===== config.mk =====
export PLATFORM = asap7
export DESIGN_NAME = lab3_mem_mem_req_arbiter
export DESIGN_NICKNAME = d
export VERILOG_FILES = /design/src/rtl/lab3_mem_mem_req_arbiter_pkg.sv /design/src/rtl/lab3_mem_mem_req_arbiter_src_id_queue.sv /design/src/rtl/lab3_mem_mem_req_arbiter.sv
export SDC_FILE = /design/constraint.sdc
export NUM_CORES = 1
export LEC_CHECK = 0
export ABC_CLOCK_PERIOD_IN_PS = 380
export BUFFER_PORTS_ARGS = -buffer_cell BUFx2_ASAP7_75t_R
export CAP_MARGIN = 15
export CORE_AREA = 1 1 32.5 32.7
export CORNER = TC
export CTS_BUF_LIST = BUFx4_ASAP7_75t_R BUFx8_ASAP7_75t_R
export CTS_CLUSTER_DIAMETER = 30
export DETAILED_ROUTE_END_ITERATION = 16
export DIE_AREA = 0 0 33.5 33.7
export PLACE_DENSITY_LB_ADDON = 0.2
export RECOVER_POWER = 100
export SLEW_MARGIN = 0
export SYNTH_ARGS = -nofsm -noshare
export SYNTH_HDL_FRONTEND = slang
export SYNTH_HIERARCHICAL = 1
export SYNTH_MINIMUM_KEEP_SIZE = 0
export SYNTH_SLANG_ARGS = --single-unit

===== constraint.sdc =====
# times in ps, capacitances in fF
create_clock -name clk -period 380 [get_ports clk]
set_input_delay 19 -clock clk [delete_from_list [all_inputs] [get_ports clk]]
set_output_delay 19 -clock clk [all_outputs]
set_load 3 [all_outputs]

===== src/rtl/lab3_mem_mem_req_arbiter_pkg.sv =====
// ----------------------------------------------------------------------------
// lab3_mem_mem_req_arbiter_pkg
//
// Purpose : Shared definitions for the two-cache memory request arbiter.
//           It defines the source-ID type that tags every in-flight request.
//           It defines the field widths of the 16-byte memory request and
//           response messages, and the total widths derived from them.
//
// Contents:
//   src_id_t           1-bit requester identifier
//   SRC_ICACHE         port 0 (instruction cache)
//   SRC_DCACHE         port 1 (data cache)
//   c_memreq_nbits     mem_req_16B width  (type/opaque/addr/len/data)
//   c_memresp_nbits    mem_resp_16B width (type/opaque/test/len/data)
//   other_src()        returns the opposite requester
// ----------------------------------------------------------------------------
package lab3_mem_mem_req_arbiter_pkg;

    typedef logic src_id_t;

    localparam src_id_t SRC_ICACHE = 1'b0;
    localparam src_id_t SRC_DCACHE = 1'b1;

    // Field widths of the 16-byte memory messages.
    localparam int c_mem_type_nbits   = 3;
    localparam int c_mem_opaque_nbits = 8;
    localparam int c_mem_addr_nbits   = 32;
    localparam int c_mem_test_nbits   = 2;
    localparam int c_mem_len_nbits    = 4;
    localparam int c_mem_data_nbits   = 128;

    localparam int c_memreq_nbits  = c_mem_type_nbits + c_mem_opaque_nbits
                                   + c_mem_addr_nbits + c_mem_len_nbits
                                   + c_mem_data_nbits;

    localparam int c_memresp_nbits = c_mem_type_nbits + c_mem_opaque_nbits
                                   + c_mem_test_nbits + c_mem_len_nbits
                                   + c_mem_data_nbits;

    // Round-robin helper: the port that gets priority after 'id' is served.
    function automatic src_id_t other_src(input src_id_t id);
        return (id == SRC_ICACHE) ? SRC_DCACHE : SRC_ICACHE;
    endfunction

endpackage


===== src/rtl/lab3_mem_mem_req_arbiter_src_id_queue.sv =====
// ----------------------------------------------------------------------------
// lab3_mem_mem_req_arbiter_src_id_queue
//
// Purpose : FIFO of requester IDs, one entry per memory request in flight.
//           The head entry names the cache that owns the next in-order
//           memory response.
//
// Parameters:
//   p_depth    number of entries (power of two, >= 2)
//
// Ports:
//   clk        in   clock
//   reset      in   synchronous, active-high reset (empties the queue)
//   i_enq_en   in   push i_enq_id (ignored when full)
//   i_enq_id   in   requester ID to push
//   i_deq_en   in   pop the head entry (ignored when empty)
//   o_full     out  p_depth entries held
//   o_empty    out  no entries held
//   o_head     out  oldest entry; meaningless while o_empty
// ----------------------------------------------------------------------------
module lab3_mem_mem_req_arbiter_src_id_queue
    import lab3_mem_mem_req_arbiter_pkg::*;
#(
    parameter int p_depth = 4
)(
    input  logic    clk,
    input  logic    reset,
    input  logic    i_enq_en,
    input  src_id_t i_enq_id,
    input  logic    i_deq_en,
    output logic    o_full,
    output logic    o_empty,
    output src_id_t o_head
);

    localparam int c_ptr_nbits = $clog2(p_depth);
    localparam logic [c_ptr_nbits-1:0] c_ptr_one  = c_ptr_nbits'(1);
    localparam logic [c_ptr_nbits:0]   c_cnt_one  = (c_ptr_nbits + 1)'(1);
    localparam logic [c_ptr_nbits:0]   c_cnt_full = (c_ptr_nbits + 1)'(p_depth);

    src_id_t                r_mem [p_depth];
    logic [c_ptr_nbits-1:0] r_wr_ptr;
    logic [c_ptr_nbits-1:0] r_rd_ptr;
    logic [c_ptr_nbits:0]   r_count;

    logic w_do_enq;
    logic w_do_deq;

    assign o_full   = (r_count == c_cnt_full);
    assign o_empty  = (r_count == '0);
    assign o_head   = r_mem[r_rd_ptr];

    assign w_do_enq = i_enq_en & ~o_full;
    assign w_do_deq = i_deq_en & ~o_empty;

    // NOTE: storage is deliberately left out of reset; the count guards every
    // read, so stale entries are never observed and the array stays plain RAM.
    always_ff @(posedge clk) begin
        if (w_do_enq) begin
            r_mem[r_wr_ptr] <= i_enq_id;
        end
    end

    // Pointers wrap naturally because the depth is a power of two.
    // NOTE: sequential state uses non-blocking assignments so every register
    // samples the pre-edge values, independent of statement order.
    always_ff @(posedge clk) begin
        if (reset) begin
            r_wr_ptr <= '0;
            r_rd_ptr <= '0;
            r_count  <= '0;
        end else begin
            if (w_do_enq) begin
                r_wr_ptr <= r_wr_ptr + c_ptr_one;
            end
            if (w_do_deq) begin
                r_rd_ptr <= r_rd_ptr + c_ptr_one;
            end
            // A simultaneous push and pop leaves the occupancy unchanged.
            case ({w_do_enq, w_do_deq})
                2'b10:   r_count <= r_count + c_cnt_one;
                2'b01:   r_count <= r_count - c_cnt_one;
                default: r_count <= r_count;
            endcase
        end
    end

endmodule


===== src/rtl/lab3_mem_mem_req_arbiter.sv =====
// ----------------------------------------------------------------------------
// lab3_mem_mem_req_arbiter
//
// Purpose : Merges the memory request streams of two blocking caches
//           (port 0 = icache, port 1 = dcache) onto one memory port with
//           round-robin arbitration. The request path is purely combinational.
//           A source-ID queue remembers the requester of every in-flight
//           request. Each in-order memory response is steered back to the
//           cache that issued the matching request.
//
// Build option:
//   LAB3_MEM_ARB_STATS_EN  adds three 32-bit wrap-around statistics counters
//                          and their output ports. The arbitration behaviour
//                          is the same with or without this option.
//
// Parameters:
//   p_req_nbits    memory request message width
//   p_resp_nbits   memory response message width
//   p_num_inflt    maximum requests in flight (power of two, >= 2)
//
// Ports:
//   clk, reset                            clock; synchronous active-high reset
//   i_req0_val/o_req0_rdy/i_req0_msg      icache request handshake
//   i_req1_val/o_req1_rdy/i_req1_msg      dcache request handshake
//   o_memreq_val/i_memreq_rdy/o_memreq_msg     merged request to memory
//   i_memresp_val/o_memresp_rdy/i_memresp_msg  response from memory
//   o_resp0_val/i_resp0_rdy/o_resp0_msg   icache response handshake
//   o_resp1_val/i_resp1_rdy/o_resp1_msg   dcache response handshake
//   o_stat_grant0/1, o_stat_conflict      counters (stats build only)
// ----------------------------------------------------------------------------
module lab3_mem_mem_req_arbiter
    import lab3_mem_mem_req_arbiter_pkg::*;
#(
    parameter int p_req_nbits  = c_memreq_nbits,
    parameter int p_resp_nbits = c_memresp_nbits,
    parameter int p_num_inflt  = 4
)(
    input  logic                    clk,
    input  logic                    reset,

    input  logic                    i_req0_val,
    output logic                    o_req0_rdy,
    input  logic [p_req_nbits-1:0]  i_req0_msg,

    input  logic                    i_req1_val,
    output logic                    o_req1_rdy,
    input  logic [p_req_nbits-1:0]  i_req1_msg,

    output logic                    o_memreq_val,
    input  logic                    i_memreq_rdy,
    output logic [p_req_nbits-1:0]  o_memreq_msg,

    input  logic                    i_memresp_val,
    output logic                    o_memresp_rdy,
    input  logic [p_resp_nbits-1:0] i_memresp_msg,

    output logic                    o_resp0_val,
    input  logic                    i_resp0_rdy,
    output logic [p_resp_nbits-1:0] o_resp0_msg,

    output logic                    o_resp1_val,
    input  logic                    i_resp1_rdy,
    output logic [p_resp_nbits-1:0] o_resp1_msg
`ifdef LAB3_MEM_ARB_STATS_EN
    ,
    output logic [31:0]             o_stat_grant0,
    output logic [31:0]             o_stat_grant1,
    output logic [31:0]             o_stat_conflict
`endif
);

    src_id_t r_prio;

    src_id_t w_grant;
    src_id_t w_head;
    logic    w_q_full;
    logic    w_q_empty;
    logic    w_can_issue;
    logic    w_any_req;
    logic    w_issue_ok;
    logic    w_resp_ok;
    logic    w_memreq_go;
    logic    w_memresp_go;

    // ------------------------------------------------------------------
    // Request path
    // ------------------------------------------------------------------

    // The port named by r_prio wins a tie; a lone requester always wins.
    // NOTE: the default assignment first makes every path through the block
    // drive w_grant, so no latch is inferred.
    always_comb begin
        w_grant = r_prio;
        if (i_req0_val && !i_req1_val) begin
            w_grant = SRC_ICACHE;
        end else if (i_req1_val && !i_req0_val) begin
            w_grant = SRC_DCACHE;
        end
    end

    // A full queue blocks issue even when a pop happens in the same cycle;
    // the freed slot becomes usable only on the following cycle.
    assign w_can_issue  = ~w_q_full;
    assign w_any_req    = i_req0_val | i_req1_val;

    // Outputs are gated by reset so every val/rdy is low while reset is held.
    assign o_memreq_val = ~reset & w_any_req & w_can_issue;
    assign o_memreq_msg = (w_grant == SRC_DCACHE) ? i_req1_msg : i_req0_msg;

    assign w_issue_ok   = ~reset & w_can_issue & i_memreq_rdy;
    assign o_req0_rdy   = w_issue_ok & (w_grant == SRC_ICACHE);
    assign o_req1_rdy   = w_issue_ok & (w_grant == SRC_DCACHE);

    assign w_memreq_go  = o_memreq_val & i_memreq_rdy;

    // Priority moves only when a request is consumed. The grant may change
    // while memory stalls, which is harmless because nothing is taken.
    always_ff @(posedge clk) begin
        if (reset) begin
            r_prio <= SRC_ICACHE;
        end else if (w_memreq_go) begin
            r_prio <= other_src(w_grant);
        end
    end

    // ------------------------------------------------------------------
    // Source-ID queue
    // ------------------------------------------------------------------
    lab3_mem_mem_req_arbiter_src_id_queue #(
        .p_depth  (p_num_inflt)
    ) u_src_q (
        .clk      (clk),
        .reset    (reset),
        .i_enq_en (w_memreq_go),
        .i_enq_id (w_grant),
        .i_deq_en (w_memresp_go),
        .o_full   (w_q_full),
        .o_empty  (w_q_empty),
        .o_head   (w_head)
    );

    // ------------------------------------------------------------------
    // Response path
    // ------------------------------------------------------------------

    // The queue head names the owner of the next response. The other port
    // never sees val. Both message outputs simply mirror memory.
    assign w_resp_ok     = ~reset & ~w_q_empty;

    assign o_resp0_val   = w_resp_ok & i_memresp_val & (w_head == SRC_ICACHE);
    assign o_resp1_val   = w_resp_ok & i_memresp_val & (w_head == SRC_DCACHE);
    assign o_resp0_msg   = i_memresp_msg;
    assign o_resp1_msg   = i_memresp_msg;

    assign o_memresp_rdy = w_resp_ok &
                           ((w_head == SRC_DCACHE) ? i_resp1_rdy : i_resp0_rdy);

    assign w_memresp_go  = i_memresp_val & o_memresp_rdy;

    // A response with nothing in flight is a memory-side protocol error.
    a_resp_needs_inflight: assert property (
        @(posedge clk) disable iff (reset) !(i_memresp_val && w_q_empty)
    );

    // ------------------------------------------------------------------
    // Optional statistics
    // ------------------------------------------------------------------
`ifdef LAB3_MEM_ARB_STATS_EN
    logic [31:0] r_stat_grant0;
    logic [31:0] r_stat_grant1;
    logic [31:0] r_stat_conflict;
    logic        w_conflict;

    // When both caches are valid, at most one is consumed, so the other
    // always stalls in that cycle.
    assign w_conflict = i_req0_val & i_req1_val;

    always_ff @(posedge clk) begin
        if (reset) begin
            r_stat_grant0   <= '0;
            r_stat_grant1   <= '0;
            r_stat_conflict <= '0;
        end else begin
            if (w_memreq_go && (w_grant == SRC_ICACHE)) begin
                r_stat_grant0 <= r_stat_grant0 + 32'd1;
            end
            if (w_memreq_go && (w_grant == SRC_DCACHE)) begin
                r_stat_grant1 <= r_stat_grant1 + 32'd1;
            end
            if (w_conflict) begin
                r_stat_conflict <= r_stat_conflict + 32'd1;
            end
        end
    end

    assign o_stat_grant0   = r_stat_grant0;
    assign o_stat_grant1   = r_stat_grant1;
    assign o_stat_conflict = r_stat_conflict;
`endif

endmodule


## Word-level counts from Yosys, hierarchy flattened

Memory sizes are Yosys's and may differ from the RTL's. A register that Yosys moved wholly into a read port is not among the register bits.
Cells that the tools add are included.

| operators by class | value |
|---|---|
| add/sub/neg operators | 4 |
| equal/unequal tests | 3 |
| mux-type cells | 10 |
| bitwise gates (word level) | 21 |
| reductions and logical operators | 6 |

Operator list:

| operator | number |
|---|---|
| $mux 175 | 1 |
| $and 1x1->1 | 15 |
| $mux 1 | 6 |
| $pmux 3 s2 | 1 |
| $not 1->1 | 5 |
| $add 2x1->2 const B | 2 |
| $mux 2 | 2 |
| $add 3x1->3 const B | 1 |
| $eq 3x3->1 const B | 1 |
| $logic_not 3->1 | 1 |
| $sub 3x1->3 const B | 1 |
| $eq 2x1->1 const B | 1 |
| $eq 2x2->1 const B | 1 |
| $logic_and 1x1->1 | 2 |
| $logic_not 1->1 | 2 |
| $reduce_bool 2->1 | 1 |
| $or 1x1->1 | 1 |

| word-level totals | value |
|---|---|
| register bits | 8 |
| bits in writable memories | 4 |
| bits of input ports | 503 |
| output and inout bits | 471 |
| logic and storage cells | 49 |
| memories | 1 |

Memory list:

| memory | words | bits a word | read ports | clocked after Yosys merged registers in | wr ports | RTL line | source |
|---|---|---|---|---|---|---|---|
| u_src_q.r_mem | 4 | 1 | 1 | 1 | 1 | lab3_mem_mem_req_arbiter_src_id_queue.sv:41 | `src_id_t r_mem [p_depth];` |

## Logic depth before layout (Yosys ltp)

Gate-level depths: netlist of run 1.

| logic depth | value |
|---|---|
| depth in word-level cells | 8 |
| gate-level depth with buffers | 10 |
| mapped depth without buffers | 10 |

## By module

Netlist of run 1, hierarchy kept.

Modules (own cells, without submodules):

| module | times used | cells each | area each (sq um) |
|---|---|---|---|
| lab3_mem_mem_req_arbiter | 1 | 1556 | 161.969 |
| lab3_mem_mem_req_arbiter_src_id_queue | 1 | 76 | 9.623 |

## Worst setup path before layout of run 1

Ideal clock, no wire load.

| timing path | value |
|---|---|
| path type | register to register |
| start | register with a tool-made name |
| end | register with a tool-made name |
| arrival time | 301.5 ps |
| setup slack | 61.2 ps |
| cell stages (with the launch flop) | 11 |
| buffers on the path | 0 |
| path through | DFFHQNx1 > NAND2x1 > OA211x2 > AO21x1 > INVx1 > AO21x1 > AND3x1 > INVx1 > OR3x2 > XOR2x1 > AND2x4 |

## Worst setup path after layout of run 1

| timing path | value |
|---|---|
| start | register r_prio |
| end | output o_memreq_msg[85] |

| on the way | value |
|---|---|
| word-level cells in the longest chain between the ends | 3 |

Ends and longest elaborated chain:

| item | RTL line | source |
|---|---|---|
| start, declared | lab3_mem_mem_req_arbiter.sv:72 | `src_id_t r_prio;` |
| start signal, assigned | lab3_mem_mem_req_arbiter.sv:122 | `r_prio <= other_src(w_grant);` |
| $mux 1 | lab3_mem_mem_req_arbiter.sv:96 | `end else if (i_req1_val && !i_req0_val) begin` |
| $mux 1 | lab3_mem_mem_req_arbiter.sv:94 | `if (i_req0_val && !i_req1_val) begin` |
| $mux 175 | lab3_mem_mem_req_arbiter.sv:108 | `assign o_memreq_msg = (w_grant == SRC_DCACHE) ? i_req1_msg : i_req0_msg;` |
| end, declared | lab3_mem_mem_req_arbiter.sv:51 | `output logic [p_req_nbits-1:0] o_memreq_msg,` |

Every way passes these cells.

==> metrics.cfg, run 1 <==
[synth]
netlist_area_um2=171.6
avgSynthCellArea_um2=0.1051
yosysTopAreaCellShare_pct=23.79
synth_area_leaders=AO211x2 (24%), OR3x1 (18%), BUFx2 (17%)
ys_seq_area_share_pct=2.379
synth-seq-cells=14
synth_top_area_cell=AO211x2
synth_cell_types=32
postSynthCellCount=1632
syn-num-nets=2135
synth_warnings=33

[worst_setup_path]
startpoint_type=register
critical_path.cell_chain=BUFx2 > BUFx6f > OR2x2 > AO21x1 > AND4x2 > BUFx2
critPathMaxFanout=44
worstPathArrival_ps=344
r2r_slack_ps=44
cp-end-kind=output port
worst_path_largest_cell_delay_ps=79
path_class=register to output port
cp_common_cell=BUFx2
critPathBufInv=3
slowest_stage=DFFHQNx3
cp_top_family=simple AND/OR/NAND/NOR gates
worstPathRequired_ps=361

[timing]
skew_ps=1.320
drv_slew=0
fmax_mhz=2753
post-route-period-util_pct=95.59
whs_ps=13.97
timing.final.hold_violations=0
grt_setup_unrepaired=no
tns_ps=0
final-setup-viol-count=0
slew-limit-headroom_pct=33.49
worst_pin_slew_ps=212.8
fin_crit_ps=363.2

[outcome]
status=completed

[place]
gp_congestion=0.5572
port_buffers=538
dp_hpwl_um=4945
dp.cells=2027
placed_area_um2=187.1

[run]
cap_viol_max_count=0

[floorplan]
rows=117
dieArea_um2=1129
die_x_um=33.50
start_util_pct=17.28
dieHeight_um=33.70
io-pin-count=974
core_um2=992.8

[min_path]
hp-class=input pin to register

[route]
via_count=15958
drt_first_pass_iters=5
drt_iter0_drc=262
antenna_left=0
avgRoutedWirePerCell_um=3.217
routed_via_density=7.846
drc_errors=0
wirelength_um=6544

[final_layout]
syn_to_final_growth_pct=9.313
layout_commonest_cell=BUFx2
nets=2245
most-common-layout-cells=BUFx2 (541), OR3x1 (357), AO21x1 (183), OR2x2 (176), AO211x2 (175)
fin_cells=2034
stdcell_area_um2=187.6
diodes=0
layout-drive-gt1-share_pct=61.92
fill_cells=4391

[global_routing]
grt_pass1_wl_um=9190
top_usage_layer=M2
grtUsagem4_pct=3.342
gr-usage-m2_pct=14.17
m3_usage_pct=10.88
grt-ovfl-total=0
grt_max_degree=90
grt_usage_pct=6.437
grt_pass1_vias=14728

[clock_tree]
cts_buffers=3
cts.htree.levels=1
insertion_delay_ps=43
cts_tree=done
cts_buffer_depth=2
cts_sinks=14
clkTransAtPathRegs_ps=13
cts-root-buf=BUFx8

[power]
peakVddDrop_mv=1.550
power_leakage_nw=153.7
pwr_density_cell_nw_per_um2=3709

==> routing by layer <==
metal | routed length (µm) | share of wire [%] | vias up
M5 | 567 | 8.7 | 156
M2 | 2486 | 38 | 8310
M1 | - | - | 5890
M3 | 2551 | 39 | 1029
M4 | 853 | 13 | 567
M7 | 0 | 0 | -
M6 | 85 | 1.3 | 6
==> per-stage QoR <==
step / setup WS [ps] / util (%) / total power [mW]
global placement: 40.75 / 18.84 / 0.6538
CTS: 22.52 / 18.91 / 0.7050
global route: 2.093 / 18.89 / 0.7278
detailed placement: 43.87 / 18.84 / 0.6567
floorplan: 61.22 / - / 0.5700
finish: 16.77 / 18.89 / 0.6957
==> synth_stat cells (all sizes together) <==
cell type and number:
OAI21 4, MAJ 1, AOI22 1, AO21 183
BUF 485, OR2 176, OR3 358, NOR2 4
NAND2 3, XNOR2 1, INV 19, OA211 4
AOI21 3, AO211 175, DFFHQN 14, XOR2 2
AND4 178, AND2 5, OA21 1, OR4 2
AND3 13
==> worst register-to-register path: stages, from the launching register on <==
cell and delay, ps:
DFFHQNx1 64, NAND2x1 13, OA211x2 35, AO21x1 27, INVx1 14, AO21x1 22, AND3x1 43, INVx1 24
OR3x2 43, XOR2x1 28, AND2x4 20
==> power breakdown <==
group	switching, mW	internal, mW
combinational	0.299	0.298
sequential	0.00272	0.0493
clock	0.0152	0.0314
total	0.317	0.378
==> worst paths after layout <==
check / start / to / depth (start not counted)
setup / recovery: r_prio$_SDFFE_PP0P_ / o_memreq_msg[85] / 6
hold / removal: reset / u_src_q/r_count[1]$_SDFFE_PP0P_ / 3
setup reg to reg: register / u_src_q/r_rd_ptr[1]$_SDFFE_PP0P_ / 10
hold reg to reg: u_src_q/r_mem[3]$_DFFE_PP_ / u_src_q/r_mem[3]$_DFFE_PP_ / 2
==> logic make-up after synthesis <==
group,synth area share [%]
AND/OR/NAND/NOR,40.23
flip-flops,2.379
buffers and inverters,23.01
adder cells (fa/ha/maj),0.07647
AO/OA/AOI/OAI,34.01
XOR/XNOR,0.2889
==> layout make-up <==
type	count	area, µm²	share of cell area (%)
clock buffer	4	0.6269	0.3342
inverter	19	0.9769	0.5208
multi-input combinational	1114	128.0	68.25
sequential	14	4.112	2.192
tap	293	8.544	4.555
timing repair buffer	590	45.30	24.15
==> repair_timing <==
action                                  CTS  global route
resized for setup                         0             1
endpoints found under the hold margin     2             0
hold buffers                              1             0
setup buffers                             0             2
endpoints found under the setup margin    0            54
Power figures use the tool's default switching activity.
==> run 2, diff against run 1 <==
--- a/config.mk
+++ b/config.mk
@@ -8,15 +8,17 @@
 export ABC_CLOCK_PERIOD_IN_PS = 380
 export BUFFER_PORTS_ARGS = -buffer_cell BUFx2_ASAP7_75t_R
 export CAP_MARGIN = 15
-export CORE_AREA = 1 1 32.5 32.7
+export CELL_PAD_IN_SITES_DETAIL_PLACEMENT = 1
+export CELL_PAD_IN_SITES_GLOBAL_PLACEMENT = 2
+export CORE_AREA = 1 1 31.9 32.1
 export CORNER = TC
 export CTS_BUF_LIST = BUFx4_ASAP7_75t_R BUFx8_ASAP7_75t_R
 export CTS_CLUSTER_DIAMETER = 30
 export DETAILED_ROUTE_END_ITERATION = 16
-export DIE_AREA = 0 0 33.5 33.7
+export DIE_AREA = 0 0 32.9 33.1
 export PLACE_DENSITY_LB_ADDON = 0.2
 export RECOVER_POWER = 100
-export SLEW_MARGIN = 0
+export SLEW_MARGIN = 30
 export SYNTH_ARGS = -nofsm -noshare
 export SYNTH_HDL_FRONTEND = slang
 export SYNTH_HIERARCHICAL = 1
==> run 2 against run 1 <==
Compared with the run above:
- fmax is 0.54% lower
- largest cell class unchanged
- sequential power is essentially flat
- first-iteration DRC count fell by 24%
- register-to-register slack lost 2 ps
==> metrics.cfg, run 2 (same netlist as run 1, synthesis figures left out) <==
[min_path]
hp-start=reset
hold_depth=3  ; unchanged
hp-class=input pin to register
min_to=u_src_q/r_count[1]$_SDFFE_PP0P_

[final_layout]
most-common-layout-cells=BUFx2 (537), OR3x1 (357), AO21x1 (183), OR2x2 (176), AO211x2 (175)
fin_cells=2031  ; -0.15%
nets=2249  ; +0.18%
multiInputGateArea_um2=128.0  ; unchanged
syn_to_final_growth_pct=9.551
layout_commonest_cell=BUFx2
regArea_um2=4.112  ; unchanged
fill_cells=4890  ; +11%
fin_util_pct=19.81  ; +0.91 points
diodes=0  ; unchanged
stdcell_area_um2=188.0  ; +0.22%
layout-drive-gt1-share_pct=62.01  ; +0.087 points

[timing]
slew-limit-headroom_pct=39.42  ; +5.9 points
worst_pin_slew_ps=193.9  ; -18.96 ps
fin_crit_ps=365.2  ; +1.978 ps
timing.final.hold_violations=0  ; unchanged
grt_setup_unrepaired=no
fin_ws_ps=14.79  ; -1.977 ps
drv_slew=0  ; unchanged
post-route-period-util_pct=96.11  ; +0.52 points
fmax_mhz=2738  ; -0.54%
tns_ps=0  ; unchanged
skew_ps=1.976  ; +0.6557 ps
final-setup-viol-count=0  ; unchanged
whs_ps=13.05  ; -0.9222 ps

[clock_tree]
cts_sinks=14  ; unchanged
clkTransAtPathRegs_ps=14  ; about the same
cts.htree.levels=1  ; unchanged
cts_buffers=3  ; unchanged
cts_buffer_depth=2  ; unchanged
insertion_delay_ps=44  ; about the same
cts-root-buf=BUFx8
cts_tree=done

[global_routing]
grt_pass1_wl_um=9777  ; +6.4%
grt_usage_pct=7.155  ; +0.72 points
grt_max_degree=107  ; +19%
grt-ovfl-total=0  ; unchanged
grt_pass1_vias=15462  ; +5.0%

[floorplan]
start_util_pct=18.08  ; +0.80 points
die_x_um=32.90  ; -1.8%
io-pin-count=974  ; unchanged
dieHeight_um=33.10  ; -1.8%
dieArea_um2=1089  ; -3.5%
rows=114  ; -2.6%
core_um2=949.1  ; -4.4%

[route]
antenna_left=0  ; unchanged
routed_via_density=7.814  ; -0.40%
drc_errors=0  ; unchanged
via_count=15871  ; -0.55%
drt_first_pass_iters=3  ; -2
avgRoutedWirePerCell_um=3.404  ; +5.8%
drt-m2-wl_um=2648  ; +6.5%
wirelength_um=6913  ; +5.6%
drt_iter0_drc=199  ; -24%
wl_m4_um=960  ; +13%
wl_m3_um=2718  ; +6.5%

[worst_setup_path]
critPathBufInv=4  ; +1
r2r_end=u_src_q/r_rd_ptr[1]$_SDFFE_PP0P_
cp_common_cell=BUFx2
worstPathArrival_ps=346  ; +2 ps
startpoint_type=register
critPathLaunch=r_prio$_SDFFE_PP0P_
critPathMaxFanout=38  ; -14%
r2r_cells=10  ; unchanged
cp-end-kind=output port
worstPathRequired_ps=361  ; about the same
slowest_stage=DFFHQNx3
critical_path.cell_chain=BUFx6f > INVx6 > BUFx2 > AO211x2 > AND4x2 > BUFx2
worst_path_largest_cell_delay_ps=81  ; +2 ps
cp_top_family=buffers and inverters
r2r_slack_ps=43  ; -2 ps
path_class=register to output port

[place]
dp.cells=2024  ; -0.15%
port_buffers=538  ; unchanged
pre_cts_slack_ps=44.09  ; +0.2192 ps
placed_area_um2=187.0  ; about the same
gp_congestion=0.5442  ; -2.3%
dp_hpwl_um=5275  ; +6.7%

[power]
pwr_density_cell_nw_per_um2=3734  ; +0.66%
peakVddDrop_mv=1.348  ; -13%
power_leakage_nw=154.8  ; +0.72%
fin_total_pwr_mw=0.7019  ; +0.88%

[run]
cap_viol_max_count=0  ; unchanged

[outcome]
status=completed

-- run 2: changes by cell type in the layout (fill, tap and decap cells not counted), moves of 2 or more --
cell / change
BUFx2: -4
BUFx3: +4
BUFx4f: +4
BUFx6f: +2
-- run 2: worst max-delay path by stage --
stage | slack [ps] | to | depth (start not counted)
2_1_floorplan | 61 | register | 10
3_5_place_dp | 44 | u_src_q/r_rd_ptr[1]$_SDFFE_PP0P_ | 10
6_report | 15 | o_memreq_msg[51] | 6
5_1_grt | 2 | o_memreq_msg[95] | 5
4_1_cts | 15 | o_memreq_msg[1] | 5
3_3_place_gp | 40 | register | 10
-- run 2: area by class of cell --
class	count	share of cell area, %
Inverter	19	0.6127
Timing Repair Buffer	594	24.33
Multi-Input combinational cell	1114	68.10
Sequential cell	14	2.187
Tap cell	286	4.437
Clock buffer	4	0.3335
-- run 2: per-layer routing --
layer | GRT usage [%] | vias up | share of wire [%]
M4 | 4.495 | 479 | 14
M6 | 0.8322 | 0 | 1.1
M1 | - | 5898 | -
M2 | 15.25 | 8403 | 38
M5 | 2.949 | 176 | 7.4
M3 | 12.31 | 915 | 39
M7 | 0 | - | 0
-- run 2: worst min-delay path, cell delays in order --
cell and delay [ps]:
BUFx2 13, BUFx2 25, AOI21x1 11
-- run 2: power by group --
| part | internal (mW) | switching (mW) | total (mW) |
|---|---|---|---|
| sequential | 0.0493 | 0.00255 | 0.0518 |
| clock | 0.0314 | 0.0153 | 0.0466 |
| combinational | 0.299 | 0.304 | 0.603 |
-- run 2: timing repair --
| item | in CTS | in global routing |
|---|---|---|
| setup buffers | 0 | 1 |
| hold endpoints to repair | 2 | 0 |
| endpoints found under the setup margin | 0 | 25 |
| gates resized for setup | 0 | 5 |
| hold buffers | 1 | 0 |
==> run 3, diff against run 2 <==
--- a/config.mk
+++ b/config.mk
@@ -18,6 +18,7 @@
 export DIE_AREA = 0 0 32.9 33.1
 export PLACE_DENSITY_LB_ADDON = 0.2
 export RECOVER_POWER = 100
+export SETUP_SLACK_MARGIN = 15.0
 export SLEW_MARGIN = 30
 export SYNTH_ARGS = -nofsm -noshare
 export SYNTH_HDL_FRONTEND = slang
==> run 3 against run 2 <==
Compared with the run above:
- first-iteration DRC count rose by 16%
- cell count increased by 0.30%
- count of clock-buffer cells in the layout unchanged
- wire length grew 0.74%
- fmax grew 1.2%
- power rose by 0.49%
- critical path type unchanged
- critical endpoint is now o_memreq_msg[47]
- highest routed layer unchanged
==> metrics.cfg, run 3 (same netlist as run 1, synthesis figures left out) <==
[timing]
drv_slew=0  ; unchanged
timing.final.hold_violations=0  ; unchanged
post-route-period-util_pct=94.99  ; -1.1 points
worst_pin_slew_ps=194.4  ; +0.5749 ps
fmax_mhz=2770  ; +1.2%
fin_crit_ps=361.0  ; -4.234 ps
skew_ps=1.965  ; -0.01138 ps
final-setup-viol-count=0  ; unchanged
fin_ws_ps=19.03  ; +4.234 ps
slew-limit-headroom_pct=39.24  ; -0.18 points
grt_setup_unrepaired=yes
tns_ps=0  ; unchanged

[outcome]
status=completed

[floorplan]
dieArea_um2=1089  ; unchanged
core_um2=949.1  ; unchanged
io-pin-count=974  ; unchanged
rows=114  ; unchanged
start_util_pct=18.08  ; unchanged
die_x_um=32.90  ; unchanged
dieHeight_um=33.10  ; unchanged

[final_layout]
layout_commonest_cell=BUFx2
layout-drive-gt1-share_pct=62.14  ; +0.13 points
most-common-layout-cells=BUFx2 (540), OR3x1 (357), AO21x1 (183), OR2x2 (176), AO211x2 (175)
stdcell_area_um2=188.9  ; +0.50%
fin_cells=2037  ; +0.30%
nets=2255  ; +0.27%
fill_cells=4901  ; +0.22%
syn_to_final_growth_pct=10.09
diodes=0  ; unchanged

[clock_tree]
insertion_delay_ps=44  ; about the same
clkTransAtPathRegs_ps=14  ; about the same
cts_sinks=14  ; unchanged
cts-root-buf=BUFx8
cts_buffer_depth=2  ; unchanged
cts.htree.levels=1  ; unchanged
cts_tree=done
cts_buffers=3  ; unchanged

[power]
fin_total_pwr_mw=0.7053  ; +0.49%
power_leakage_nw=156.4  ; +1.0%
pwr_density_cell_nw_per_um2=3734  ; about the same
peakVddDrop_mv=1.347  ; about the same

[global_routing]
grt_usage_pct=7.156  ; about the same
grt_pass1_wl_um=9778  ; about the same
grt_max_degree=107  ; unchanged
grt-ovfl-total=0  ; unchanged
grt_pass1_vias=15459  ; -0.019%

[place]
dp.cells=2024  ; unchanged
dp_hpwl_um=5275  ; unchanged
port_buffers=538  ; unchanged
gp_congestion=0.5442  ; unchanged
placed_area_um2=187.0  ; unchanged
pre_cts_slack_ps=44.09  ; unchanged

[min_path]
hp-class=input pin to register

[worst_setup_path]
worstPathRequired_ps=361  ; about the same
path_class=register to output port
critical_path.cell_chain=BUFx6f > CKINVDCx8 > BUFx3 > AO211x2 > AND4x2 > BUFx2
worst_path_largest_cell_delay_ps=77  ; -3 ps
cp-end-kind=output port
slowest_stage=DFFHQNx3
worstPathArrival_ps=342  ; -4 ps
startpoint_type=register
critPathMaxFanout=38  ; unchanged

[route]
drc_errors=0  ; unchanged
antenna_left=0  ; unchanged
wirelength_um=6964  ; +0.74%
routed_via_density=7.804  ; -0.13%
drt_first_pass_iters=3  ; unchanged
drt_iter0_drc=231  ; +16%
avgRoutedWirePerCell_um=3.419  ; +0.44%
via_count=15897  ; +0.16%

[run]
cap_viol_max_count=0  ; unchanged

[run 3: timing repair]
action,in CTS,in global routing
endpoints found under the hold margin,2,0
setup buffers,0,5
gates cloned,0,2
resized for setup,1,7
endpoints found under the setup margin,1,91
hold buffers,1,0
pin swaps,0,5
[run 3: area by class of cell]
type	instances	area, µm²	share of cell area (%)
Clock buffer	4	0.6269	0.3319
Inverter	19	1.268	0.6715
Multi-Input combinational cell	1114	128.0	67.76
Sequential cell	14	4.112	2.176
Tap cell	286	8.340	4.415
Timing Repair Buffer	600	46.55	24.64
[run 3: power breakdown]
part | leakage (nW) | total (mW) | switching, mW | internal (mW)
sequential | 3.21 | 0.0518 | 0.00246 | 0.0493
combinational | 152 | 0.607 | 0.305 | 0.302
clock | 0.836 | 0.0466 | 0.0153 | 0.0314
[run 3: stage by stage]
| step | hold WS (ps) | util (%) |
|---|---|---|
| CTS | 13.80 | 19.80 |
| floorplan | 13.71 | - |
| finish | 13.04 | 19.91 |
| detailed placement | 38.09 | 19.70 |
| global placement | 38.09 | 19.70 |
| global route | 16.28 | 19.91 |
[run 3: final timing paths]
path / start / end / slack [ps] / cells past startpoint
max: r_prio$_SDFFE_PP0P_ / o_memreq_msg[47] / 19 / 6
min: reset / u_src_q/r_count[1]$_SDFFE_PP0P_ / 13 / 3
max reg2reg: register / u_src_q/r_rd_ptr[1]$_SDFFE_PP0P_ / 43 / 10
min reg2reg: u_src_q/r_rd_ptr[0]$_SDFFE_PP0P_ / u_src_q/r_rd_ptr[0]$_SDFFE_PP0P_ / 69 / 2
[run 3: critical path: cells and delay by family (launching register included)]
kind	cells	cell delay (ps)
buf+inv	4	130
flops	1	77
compound gates	1	37
simple gates	1	34
[run 3: layer usage]
metal	vias up	wire, µm	part of all wire [%]	track usage, %
M1	5910	-	-	-
M2	8429	2658	38	15.25
M3	903	2768	40	12.31
M4	479	950	14	4.495
M5	176	510	7.3	2.949
M6	0	76	1.1	0.8322
M7	-	0	0	0
